--- src/rtl/mem_port_arbiter.sv ---
// Unified memory port arbiter: serialises IF fetches and MEM data accesses over one port.
// Define ARB_PERF_CNT_EN to build the fetch/data stall-cycle counters.
module mem_port_arbiter #(
    parameter int ADDR_W  = 32,
    parameter int DATA_W  = 32,
    parameter int MEM_LAT = 2
) (
    input  logic              clk,
    input  logic              reset,
    input  logic              IFReq,
    input  logic [ADDR_W-1:0] IFAddr,
    output logic [DATA_W-1:0] IFRdata,
    output logic              IFReady,
    input  logic              MEMRead,
    input  logic              MEMWrite,
    input  logic [ADDR_W-1:0] MEMAddr,
    input  logic [DATA_W-1:0] MEMWdata,
    output logic [DATA_W-1:0] MEMRdata,
    output logic              MEMReady,
    output logic              MemEn,
    output logic              MemWE,
    output logic [ADDR_W-1:0] MemAddr,
    output logic [DATA_W-1:0] MemWdata,
    input  logic [DATA_W-1:0] MemRdata,
    output logic              PCWrite,
    output logic              IFIDWrite,
    output logic              PipeStall,
    output logic [31:0]       IFStallCnt,
    output logic [31:0]       MEMStallCnt
);

    if (MEM_LAT < 1 || MEM_LAT > 4) begin : g_lat_check
        $error("mem_port_arbiter: MEM_LAT=%0d must be in 1..4", MEM_LAT);
    end

    localparam logic [1:0] CNT_INIT = 2'(MEM_LAT - 1);

    typedef enum logic [2:0] {
        IDLE,
        ACC_I,
        ACC_D,
        RESP_I,
        RESP_D
    } state_t;

    state_t            state_q, state_d;
    logic [1:0]        cnt_q, cnt_d;
    logic              last_d_q, last_d_d;
    logic              we_q, we_d;
    logic [ADDR_W-1:0] addr_q, addr_d;
    logic [DATA_W-1:0] wdata_q, wdata_d;
    logic [DATA_W-1:0] if_rdata_q, if_rdata_d;
    logic [DATA_W-1:0] mem_rdata_q, mem_rdata_d;
    logic              mem_en_q, mem_en_d;
    logic              mem_we_q, mem_we_d;
    logic              if_ready_q, if_ready_d;
    logic              mem_ready_q, mem_ready_d;

    logic dreq;
    logic grant_d;
    logic grant_i;

    assign dreq    = MEMRead | MEMWrite;
    // On contention the side that did not win last time goes first.
    assign grant_d = dreq & (~IFReq | ~last_d_q);
    assign grant_i = IFReq & (~dreq | last_d_q);

    always_comb begin
        state_d     = state_q;
        cnt_d       = cnt_q;
        last_d_d    = last_d_q;
        we_d        = we_q;
        addr_d      = addr_q;
        wdata_d     = wdata_q;
        if_rdata_d  = if_rdata_q;
        mem_rdata_d = mem_rdata_q;

        case (state_q)
            IDLE: begin
                if (grant_d) begin
                    state_d  = ACC_D;
                    addr_d   = MEMAddr;
                    wdata_d  = MEMWdata;
                    we_d     = MEMWrite;
                    cnt_d    = CNT_INIT;
                    last_d_d = 1'b1;
                end else if (grant_i) begin
                    state_d  = ACC_I;
                    addr_d   = IFAddr;
                    cnt_d    = CNT_INIT;
                    last_d_d = 1'b0;
                end
            end
            ACC_I: begin
                if (cnt_q == 2'd0) begin
                    if_rdata_d = MemRdata;
                    state_d    = RESP_I;
                end else begin
                    cnt_d = cnt_q - 2'd1;
                end
            end
            ACC_D: begin
                if (cnt_q == 2'd0) begin
                    if (!we_q) begin
                        mem_rdata_d = MemRdata;
                    end
                    state_d = RESP_D;
                end else begin
                    cnt_d = cnt_q - 2'd1;
                end
            end
            RESP_I:  state_d = IDLE;
            RESP_D:  state_d = IDLE;
            default: state_d = IDLE;
        endcase

        // Port controls and ready pulses are decoded from the next state so they leave a flop.
        mem_en_d    = (state_d == ACC_I) || (state_d == ACC_D);
        mem_we_d    = (state_d == ACC_D) && we_d;
        if_ready_d  = (state_d == RESP_I);
        mem_ready_d = (state_d == RESP_D);
    end

    always_ff @(posedge clk) begin
        if (reset) begin
            state_q     <= IDLE;
            cnt_q       <= '0;
            last_d_q    <= 1'b0;
            we_q        <= 1'b0;
            addr_q      <= '0;
            wdata_q     <= '0;
            if_rdata_q  <= '0;
            mem_rdata_q <= '0;
            mem_en_q    <= 1'b0;
            mem_we_q    <= 1'b0;
            if_ready_q  <= 1'b0;
            mem_ready_q <= 1'b0;
        end else begin
            state_q     <= state_d;
            cnt_q       <= cnt_d;
            last_d_q    <= last_d_d;
            we_q        <= we_d;
            addr_q      <= addr_d;
            wdata_q     <= wdata_d;
            if_rdata_q  <= if_rdata_d;
            mem_rdata_q <= mem_rdata_d;
            mem_en_q    <= mem_en_d;
            mem_we_q    <= mem_we_d;
            if_ready_q  <= if_ready_d;
            mem_ready_q <= mem_ready_d;
        end
    end

    assign MemEn    = mem_en_q;
    assign MemWE    = mem_we_q;
    assign MemAddr  = addr_q;
    assign MemWdata = wdata_q;
    assign IFRdata  = if_rdata_q;
    assign MEMRdata = mem_rdata_q;
    assign IFReady  = if_ready_q;
    assign MEMReady = mem_ready_q;

    assign PipeStall = dreq & ~mem_ready_q;
    assign PCWrite   = ~PipeStall & ~(IFReq & ~if_ready_q);
    assign IFIDWrite = PCWrite;

`ifdef ARB_PERF_CNT_EN
    logic [31:0] if_stall_cnt_q, if_stall_cnt_d;
    logic [31:0] mem_stall_cnt_q, mem_stall_cnt_d;

    always_comb begin
        if_stall_cnt_d  = if_stall_cnt_q;
        mem_stall_cnt_d = mem_stall_cnt_q;
        if ((IFReq & ~if_ready_q) && (if_stall_cnt_q != '1)) begin
            if_stall_cnt_d = if_stall_cnt_q + 32'd1;
        end
        if (PipeStall && (mem_stall_cnt_q != '1)) begin
            mem_stall_cnt_d = mem_stall_cnt_q + 32'd1;
        end
    end

    always_ff @(posedge clk) begin
        if (reset) begin
            if_stall_cnt_q  <= '0;
            mem_stall_cnt_q <= '0;
        end else begin
            if_stall_cnt_q  <= if_stall_cnt_d;
            mem_stall_cnt_q <= mem_stall_cnt_d;
        end
    end

    assign IFStallCnt  = if_stall_cnt_q;
    assign MEMStallCnt = mem_stall_cnt_q;
`else
    assign IFStallCnt  = '0;
    assign MEMStallCnt = '0;
`endif

endmodule

--- config.mk ---
export PLATFORM = ihp-sg13g2
export DESIGN_NAME = mem_port_arbiter
export DESIGN_NICKNAME = d
export VERILOG_FILES = /design/src/rtl/mem_port_arbiter.sv
export SDC_FILE = /design/constraint.sdc
export NUM_CORES = 1
export LEC_CHECK = 0
export ABC_AREA = 1
export BUFFER_PORTS_ARGS = -buffer_cell sg13g2_buf_2
export CORE_MARGIN = 22
export CORE_UTILIZATION = 49
export DETAILED_ROUTE_END_ITERATION = 7
export GPL_TIMING_DRIVEN = 0
export PLACE_DENSITY_LB_ADDON = 0.25
export SLEW_MARGIN = 25
export SYNTH_ARGS = -nofsm -noshare
export SYNTH_HDL_FRONTEND = slang
export SYNTH_SLANG_ARGS = --single-unit
export TNS_END_PERCENT = 5
--- constraint.sdc ---
create_clock -name clk -period 1.1 [get_ports clk]
set_input_delay 0.165 -clock clk [delete_from_list [all_inputs] [get_ports clk]]
set_output_delay 0.165 -clock clk [all_outputs]
set_load 0.02 [all_outputs]
==> results of run 1 <==
registers in the layout (all words and copies together), names as in the netlist:
name      count
cnt_q         2
IFReady       1
MemEn         1
last_d_q      1
MEMRdata     32
we_q          1
MemWdata     32
IFRdata      32
MemAddr      32
state_q       3
MemWE         1
critical path: stages (launching register included):
cell	delay, ps
dfrbpq_2	200
nor2_2	90
nand2_2	90
nor2_2	130
buf_8	110
buf_16	70
buf_16	60
buf_2	80
o21ai_1	60
a21oi_1	90
power breakdown:
group | switching [mW] | total [mW] | internal [mW]
Combinational | 2.51 | 4.80 | 2.29
Sequential | 0.328 | 8.45 | 8.12
Clock | 1.84 | 6.17 | 4.33
worst paths after layout:
check                                           start                         to  cells past startpoint
worst max register to register  state_q[2]$_SDFF_PP0_  MemWdata[27]$_SDFFE_PP0P_                      9
worst max-delay path            state_q[2]$_SDFF_PP0_  MemWdata[27]$_SDFFE_PP0P_                      9
worst min-delay path                     MemRdata[26]  MEMRdata[26]$_SDFFE_PP0P_                      3
worst min register to register  cnt_q[1]$_SDFFE_PP0P_      cnt_q[1]$_SDFFE_PP0P_                      2
layout by cell type, fill, tap and decap left out, drive strengths merged:
master	instances
nand2b	64
a21oi	133
dfrbpq	138
o21ai	98
nand3	35
nor3	2
dlygate4sd3	45
and3	2
inv	116
nand3b	1
nor2	11
buf	495
tielo	64
nand2	45
nor2b	2
tiehi	138
per-layer routing:
metal   part of all wire [%]  GRT usage (%)  vias up
Metal3                    42           17.0      231
Metal4                   3.4              0        0
Metal5                     0              0        -
Metal2                    55           30.6     3132
Metal1                     -              -     3545
per-stage QoR:
step                      power, mW  setup TNS, ps  utilization [%]
final                          19.4          -22.8             79.9
after global routing           20.1          -2160             79.9
after detailed placement       12.2         -35820             66.8
after global placement         12.0          -15.8             65.4
after CTS                      19.0          -57.0             78.0
after floorplan                10.6              0                -
logic make-up after synthesis:
| group | Yosys count | synth area share, % |
|---|---|---|
| AOI/OAI and AO/OA | 231 | 17.5 |
| other | 2 | 0.122 |
| DFF | 138 | 56.6 |
| and+or+nand+nor | 162 | 11.8 |
| buffers and inverters | 222 | 13.9 |
layout make-up:
type | count | share of cell area, %
clock buffers | 49 | 7.78
flip-flops and latches | 138 | 35.0
clock inverters | 10 | 0.282
multi-input cells | 393 | 18.5
repair buffers | 376 | 21.7
inverters | 106 | 3.11
tie cells | 202 | 7.59
plain buffers | 115 | 6.04
what timing repair did:
action                                  CTS  global route
endpoints found under the setup margin  126           116
endpoints found under the hold margin    44             2
pin swaps                                13            17
setup buffers                            12             5
gates cloned                              0             0
hold buffers                             43             2
resized for setup                        66            48
==> impl_metrics.csv, run 1 <==
group,metric,value,unit
status,outcome,"finished with violations",
status,violations,"max-fanout violations, negative setup slack",
yosys,ys_warn_count,1,
power,peakVddDrop,36000,µV
clocking,cts_buffer_depth,3,
global_route,grt_use_total,11.5,%
placement,place_area,0.0162,mm²
placement,dp_cells,1269,
clocking,clk_pin_slew,30,ps
detailed_routing,vias_per_cell,4.97,
yosys,synth-seq-area-share,56.6,%
global_route,first_global_vias,6767,
clocking,cts_max_level,5,
yosys,synthTopCellsByCount,"dfrbpq_1, a21oi_1, inv_1",
detailed_routing,dr.first_iter.drc_count,370,
global_route,antenna_found_initial,0,
timing,period_share,101,%
cells_and_area,final-instance-count-excl-fill,1389,
die,core_area,0.0242,mm²
detailed_routing,wl_metal2,19900,µm
detailed_routing,drt_drc_violations_left,0,
detailed_routing,firstDrtPassIters,5,
placement,io_buffer_count,266,
global_route,grt_pass1_wl,50700,µm
clocking,clock_latency,370,ps
timing,min_period,1110,ps
die,row_count,41,
placement,hpwl,27100,µm
timing,whs,18.2,ps
timing,layout_setup_ws,-14.7,ps
timing,slew_headroom,91.2,%
die,chipHeight,200,µm
timing,drv_fanout,1,
yosys,synthMostInstantiatedCell,"dfrbpq_1",
cells_and_area,n_fill_cell,952,
timing,timing.fmax,0.897,GHz
yosys,synth.avg_cell_area,15.8,µm²
worst_setup_path,critical_path.startpoint_type,"register",
timing,rsz0062_at_grt,"true",
cells_and_area,area_delta_synth_final,61.8,%
die,start_util,49.4,%
cells_and_area,diodes,0,
worst_setup_path,rrSetupSlack,-10,ps
yosys,ys_ff_latch,138,
run,max_cap_violations,0,
worst_setup_path,crit_required,1330,ps
timing,drv_slew,0,
die,nWellTaps,0,
global_route,gr-total-overflow,0,
die,dieArea,0.0400,mm²
global_route,grt_max_degree,17,
detailed_routing,route.metal3.wl,15100,µm
timing,finalSetupViolations,2,
power,power_density,1000,mW/mm²
cells_and_area,multi_input_area,0.00357,mm²
worst_setup_path,worst_setup_path_end_kind,"register",
yosys,yosysTopAreaCellShare,56.6,%
worst_setup_path,crit_fanout,5,
worst_setup_path,cp.arrival,1340,ps
timing,hold_viol_final,0,
yosys,syn_inst,755,
yosys,ys_types,22,
placement,post-place-ws,-478,ps
timing,tightest_slew,222,ps
cells_and_area,fin_area,0.0193,mm²
clocking,numCtsBuffers,49,
yosys,synth_area_leaders,"dfrbpq_1, a21oi_1, o21ai_1, nand2b_1, buf_1",
yosys,synthFlopType,"dfrbpq_1",
cells_and_area,nets,1514,
cells_and_area,register_area,0.00677,mm²
yosys,synthesis.area,0.0119,mm²
worst_setup_path,criticalPathCategory,"reg -> reg",
clocking,cts.sinks,138,
cells_and_area,drive_above_1_share,30.3,%
die,ioPinCount,332,
detailed_routing,wire_per_inst,26.1,µm
detailed_routing,vias,6908,
detailed_routing,ant_nets,0,
placement,gp_congestion,0.623,
worst_hold_path,min_path_type,"in -> reg",
timing,skew,8.77,ps
detailed_routing,drt_wl_total,36200,µm
power,p_leak,485,nW
clocking,root_buffer,"buf_8",
detailed_routing,wl_metal4,1250,µm
die,fp.dieW,200,µm
clocking,cts_tree,"built",
yosys,synth_top_area_cell,"dfrbpq_1",
Power figures use the tool's default switching activity.
==> inputs of run 2 (changes only) <==
Settings changed: RECOVER_POWER set to 100.
==> impl_metrics.csv, run 2 (same netlist as run 1, synthesis figures left out) <==
group,metric,value,unit
global_route,use_metal4,0,%
die,row_count,41,
power,peakVddDrop,36200,µV
cells_and_area,nets,1514,
timing,finalSetupViolations,6,
cells_and_area,multi_input_area,0.00357,mm²
clocking,cts_buffer_depth,3,
die,nWellTaps,0,
worst_setup_path,cp.arrival,1340,ps
timing,min_period,1110,ps
power,p_leak,478,nW
power,power_density,1010,mW/mm²
global_route,antenna_found_initial,0,
placement,post-place-ws,-478,ps
status,outcome,"finished with violations",
timing,hold_viol_final,0,
worst_setup_path,max_stage_delay,200,ps
worst_setup_path,cp_num_buf_inv,4,
die,core_area,0.0242,mm²
global_route,grt_max_degree,17,
clocking,root_buffer,"buf_8",
worst_setup_path,crit_chain,"nor2_2, nand2_2, nor2_2, buf_8, buf_16, buf_16, buf_2, o21ai_1, a21oi_1",
cells_and_area,final_common_cell,"buf_1",
clocking,cts_tree,"built",
cells_and_area,area_delta_synth_final,59.8,%
die,dieArea,0.0400,mm²
detailed_routing,wire_per_inst,25.9,µm
clocking,clk_pin_slew,30,ps
timing,drv_slew,0,
worst_setup_path,cpMaxStageDelayCell,"dfrbpq_2",
clocking,numCtsBuffers,49,
detailed_routing,drt_wl_total,36000,µm
global_route,first_global_vias,6767,
placement,hpwl,27100,µm
global_route,grt_pass1_wl,50700,µm
global_route,gr-total-overflow,0,
timing,whs,23.6,ps
clocking,cts.sinks,138,
detailed_routing,firstDrtPassIters,5,
worst_setup_path,cp_top_family,"buffers and inverters",
global_route,grt_use_metal3,17.0,%
timing,drv_fanout,1,
detailed_routing,dr.first_iter.drc_count,378,
die,start_util,49.4,%
die,fp.dieW,200,µm
clocking,cts_max_level,5,
timing,period_share,101,%
worst_setup_path,crit_required,1330,ps
worst_setup_path,rrSetupSlack,-10,ps
cells_and_area,register_area,0.00677,mm²
detailed_routing,drt_drc_violations_left,0,
worst_setup_path,worst_setup_path_end_kind,"register",
timing,slew_headroom,91.6,%
timing,layout_setup_ws,-13.1,ps
placement,gp_congestion,0.623,
die,chipHeight,200,µm
timing,tightest_slew,210,ps
timing,timing.fmax,0.898,GHz
clocking,clock_latency,370,ps
run,max_cap_violations,0,
global_route,grt_util_metal2,30.6,%
cells_and_area,drive_above_1_share,20.8,%
timing,skew,9.14,ps
global_route,busiest_layer,"Metal2",
timing,setup_tns,-43.4,ps
detailed_routing,vias_per_cell,4.93,
global_route,grt_use_total,11.5,%
worst_setup_path,crit_fanout,5,
worst_setup_path,criticalPathCategory,"reg -> reg",
cells_and_area,layout_common_cells,"buf_1, buf_2, tiehi",
timing,rsz0062_at_grt,"true",
worst_setup_path,critical_path.startpoint_type,"register",
detailed_routing,vias,6842,
worst_hold_path,min_path_type,"in -> reg",
placement,io_buffer_count,266,
die,ioPinCount,332,
cells_and_area,diodes,0,
detailed_routing,ant_nets,0,
cells_and_area,n_fill_cell,1039,
status,violations,"max-fanout violations, negative setup slack",
run 2: worst paths after layout:
check        cells past startpoint                        end                   from
max                              9  MemWdata[27]$_SDFFE_PP0P_  state_q[2]$_SDFF_PP0_
min                              3  MEMRdata[19]$_SDFFE_PP0P_           MemRdata[19]
max reg2reg                      9  MemWdata[27]$_SDFFE_PP0P_  state_q[2]$_SDFF_PP0_
min reg2reg                      2      cnt_q[1]$_SDFFE_PP0P_  cnt_q[1]$_SDFFE_PP0P_
run 2: area by class of cell:
type                       instances  share of cell area [%]
sequential                       138                    35.5
timing repair buffer             376                    20.8
multi-input combinational        393                    18.7
clock buffer                      49                    7.88
tie                              202                    7.68
buffer                           115                    6.08
inverter                         106                    3.15
clock inverter                    10                   0.285
run 2: metrics by stage:
step / utilization (%) / cells / instance area, µm² / power, mW
finish: 78.9 / 1389 / 19100 / 19.2
global route: 78.9 / 1389 / 19100 / 19.9
CTS: 78.0 / 1382 / 18900 / 19.0
detailed placement: 66.8 / 1269 / 16200 / 12.2
global placement: 65.4 / 1221 / 15800 / 12.0
floorplan: - / 955 / 13400 / 10.6
run 2: repair_timing:
action,4_1_cts,5_1_grt
hold buffers,43,2
setup buffers,12,5
setup endpoints to repair,126,116
gates resized for setup,66,48
pin swaps,13,17
endpoints found under the hold margin,44,2
run 2: power by group:
group	internal [mW]	total (mW)	switching [mW]
combinational	2.11	4.61	2.50
sequential	8.12	8.43	0.312
clock	4.33	6.16	1.83
total	14.6	19.2	4.65
run 2: per-layer routing:
layer   up-vias  wire (µm)  part of all wire, %
Metal1     3544          -                    -
Metal2     3080      19900                   55
Metal3      214      14900                   41
Metal4        4       1220                  3.4
Metal5        -         21                0.058
run 2: tightest hold or removal path, delay by kind of cell:
family	cells	cell delay (ps)
buffers and inverters	1	60
AO/OA/AOI/OAI	2	120
==> inputs of run 3 (changes only) <==
Settings changed: ABC_AREA 1 to 0, CORE_UTILIZATION 49 to 50.
==> impl_metrics.csv, run 3 <==
group,metric,value,unit
status,outcome,"finished with violations",
status,violations,"max-fanout violations, negative setup slack",
worst_setup_path,r2r_cells,8,
cells_and_area,drive_above_1_share,43.4,%
cells_and_area,nets,1501,
timing,min_period,1160,ps
detailed_routing,route.metal3.wl,15600,µm
timing,skew,11.5,ps
yosys,synth.avg_cell_area,17.7,µm²
cells_and_area,multi_input_area,0.00495,mm²
worst_setup_path,crit_fanout,8,
global_route,grt_use_total,12.1,%
global_route,first_global_vias,7031,
clocking,numCtsBuffers,49,
die,ioPinCount,332,
worst_setup_path,max_stage_delay,190,ps
detailed_routing,wl_metal2,22600,µm
die,start_util,50.4,%
global_route,grt_max_degree,17,
global_route,gr-total-overflow,0,
yosys,synthesis.area,0.0127,mm²
cells_and_area,final_common_cell,"buf_2",
detailed_routing,ant_nets,0,
detailed_routing,vias_per_cell,5.12,
clocking,clock_latency,370,ps
timing,hold_viol_final,0,
global_route,grt_pass1_wl,55700,µm
cells_and_area,layout_common_cells,"buf_2, tiehi, dfrbpq_1",
timing,tightest_slew,289,ps
clocking,cts_max_level,5,
timing,drv_fanout,1,
power,power.total,18.9,mW
cells_and_area,fin_area,0.0208,mm²
timing,period_share,106,%
yosys,synth-seq-area-share,53.1,%
worst_setup_path,startpoint,"state_q[0]$_SDFF_PP0_",
power,peakVddDrop,16200,µV
worst_hold_path,min_to,"MemWdata[17]$_SDFFE_PP0P_",
yosys,yosysTopAreaCellShare,53.1,%
timing,layout_setup_ws,-61.5,ps
timing,drv_slew,0,
yosys,synth_area_leaders,"dfrbpq_1, nand2_1, a21oi_1, mux2_1, buf_1",
worst_setup_path,cp.arrival,1400,ps
placement,hpwl,27900,µm
cells_and_area,diodes,0,
clocking,root_buffer,"buf_8",
worst_hold_path,hold_depth,3,
worst_setup_path,cp_top_family,"simple AND/OR/NAND/NOR gates",
placement,post-place-ws,-330,ps
cells_and_area,final-instance-count-excl-fill,1376,
clocking,cts.sinks,138,
worst_setup_path,reg2reg_to,"MemWdata[24]$_SDFFE_PP0P_",
worst_setup_path,cpMaxStageDelayCell,"and3_2",
detailed_routing,firstDrtPassIters,4,
placement,dp_cells,1228,
worst_setup_path,cp_common_cell,"buf_8",
yosys,synthFlopType,"dfrbpq_1",
yosys,syn_inst,719,
yosys,synthTopCellsByCount,"nand2_1, dfrbpq_1, buf_1",
die,dieArea,0.0415,mm²
worst_setup_path,critical_path.startpoint_type,"register",
detailed_routing,dr.first_iter.drc_count,370,
worst_setup_path,criticalPathCategory,"reg -> reg",
timing,slew_headroom,88.5,%
timing,rsz0062_at_grt,"true",
cells_and_area,area_delta_synth_final,63.2,%
clocking,cts_buffer_depth,3,
die,row_count,42,
placement,gp_congestion,0.624,
power,p_leak,498,nW
timing,finalSetupViolations,66,
power,power_density,910,mW/mm²
global_route,antenna_found_initial,0,
yosys,synthMostInstantiatedCell,"nand2_1",
cells_and_area,n_fill_cell,890,
worst_hold_path,hp-start,"reset",
detailed_routing,drt_wl_total,40700,µm
die,nWellTaps,0,
clocking,cts_tree,"built",
worst_setup_path,cp_num_buf_inv,4,
yosys,ys_ff_latch,138,
placement,io_buffer_count,266,
cells_and_area,register_area,0.00677,mm²
clocking,clk_pin_slew,30,ps
worst_setup_path,crit_required,1340,ps
yosys,synth_top_area_cell,"dfrbpq_1",
worst_setup_path,crit_chain,"buf_8, nor3_2, and3_2, buf_8, buf_4, buf_8, nand2_1, a21oi_2",
worst_setup_path,worstReg2RegStart,"state_q[0]$_SDFF_PP0_",
run,max_cap_violations,0,
detailed_routing,vias,7047,
timing,timing.fmax,0.861,GHz
yosys,ys_warn_count,1,
detailed_routing,drt_drc_violations_left,0,
worst_setup_path,worst_setup_path_end_kind,"register",
die,fp.dieW,204,µm
detailed_routing,wl_metal4,2400,µm
placement,place_area,0.0169,mm²
die,chipHeight,204,µm
die,core_area,0.0253,mm²
yosys,ys_types,32,
worst_hold_path,min_path_type,"in -> reg",
worst_setup_path,rrSetupSlack,-60,ps
detailed_routing,wire_per_inst,29.6,µm
==> run 3: changes by cell type after synthesis, moves of 34 or more <==
cell | before | now
nor2_1 | 5 | 41
o21ai_1 | 98 | 1
nand2b_1 | 64 | 1
a21oi_1 | 133 | 71
nand3_1 | 35 | 1
inv_1 | 101 | 6
nand2_1 | 42 | 165
==> run 3: power breakdown <==
part / internal [mW] / switching, mW / total, mW
Clock: 4.33 / 1.96 / 6.29
Combinational: 2.28 / 2.36 / 4.63
Sequential: 7.71 / 0.273 / 7.99
Total: 14.3 / 4.59 / 18.9
==> run 3: worst max-delay path by stage <==
stage                                endpoint  slack (ps)  cells after the start
floorplan            MemAddr[10]$_SDFFE_PP0P_          20                      7
global placement     MemAddr[26]$_SDFFE_PP0P_         -70                      7
detailed placement   MemAddr[15]$_SDFFE_PP0P_        -330                      8
CTS                  MEMRdata[8]$_SDFFE_PP0P_         -80                      8
global route        MEMRdata[14]$_SDFFE_PP0P_        -110                      8
finish              MemWdata[24]$_SDFFE_PP0P_         -60                      8
==> run 3: kinds of logic (layout without fill, tap and decap cells) <==
family                 count (synthesis)  in the layout  synth area share [%]
buffers and inverters                122            579                  10.5
XOR/XNOR                               1              1                 0.114
multiplexers                          32             32                  4.56
flip-flops                           138            138                  53.1
AND/OR/NAND/NOR                      317            317                  22.6
other                                  2            202                 0.114
AO/OA/AOI/OAI                        107            107                  9.11
==> run 3: what timing repair did <==
item	4_1_cts	5_1_grt
gates resized for setup	93	86
setup buffers	16	8
pin swaps	50	22
hold endpoints to repair	98	0
gates cloned	0	0
endpoints found under the setup margin	122	120
hold buffers	67	0
==> run 3: area by class of cell <==
type / count / share of cell area, %
multi-input cells: 457 / 23.8
clock inverters: 10 / 0.262
plain buffers: 114 / 6.44
clock buffers: 49 / 7.23
inverters: 6 / 0.166
flip-flops and latches: 138 / 32.5
repair buffers: 400 / 22.5
tie cells: 202 / 7.05
==> run 3: layer usage <==
metal   track usage [%]  vias to the layer above  part of all wire (%)
Metal1                -                     3500                     -
Metal2             32.8                     3297                    56
Metal3             16.8                      250                    38
Metal4            0.597                        0                   5.9
Metal5                0                        -                     0
==> run 3: worst min-delay path: stages <==
cell and delay, ps:
buf_8 60, buf_1 100, a21oi_1 40
==> run 3: through the flow <==
step | hold WS (ps) | utilization (%) | TNS [ps]
after floorplan | 263 | - | 0
after global placement | 271 | 65.6 | -1900
after detailed placement | 281 | 66.9 | -26470
after CTS | 24.8 | 80.0 | -1660
after global routing | 31.3 | 82.2 | -6390
final | 37.9 | 82.2 | -1550
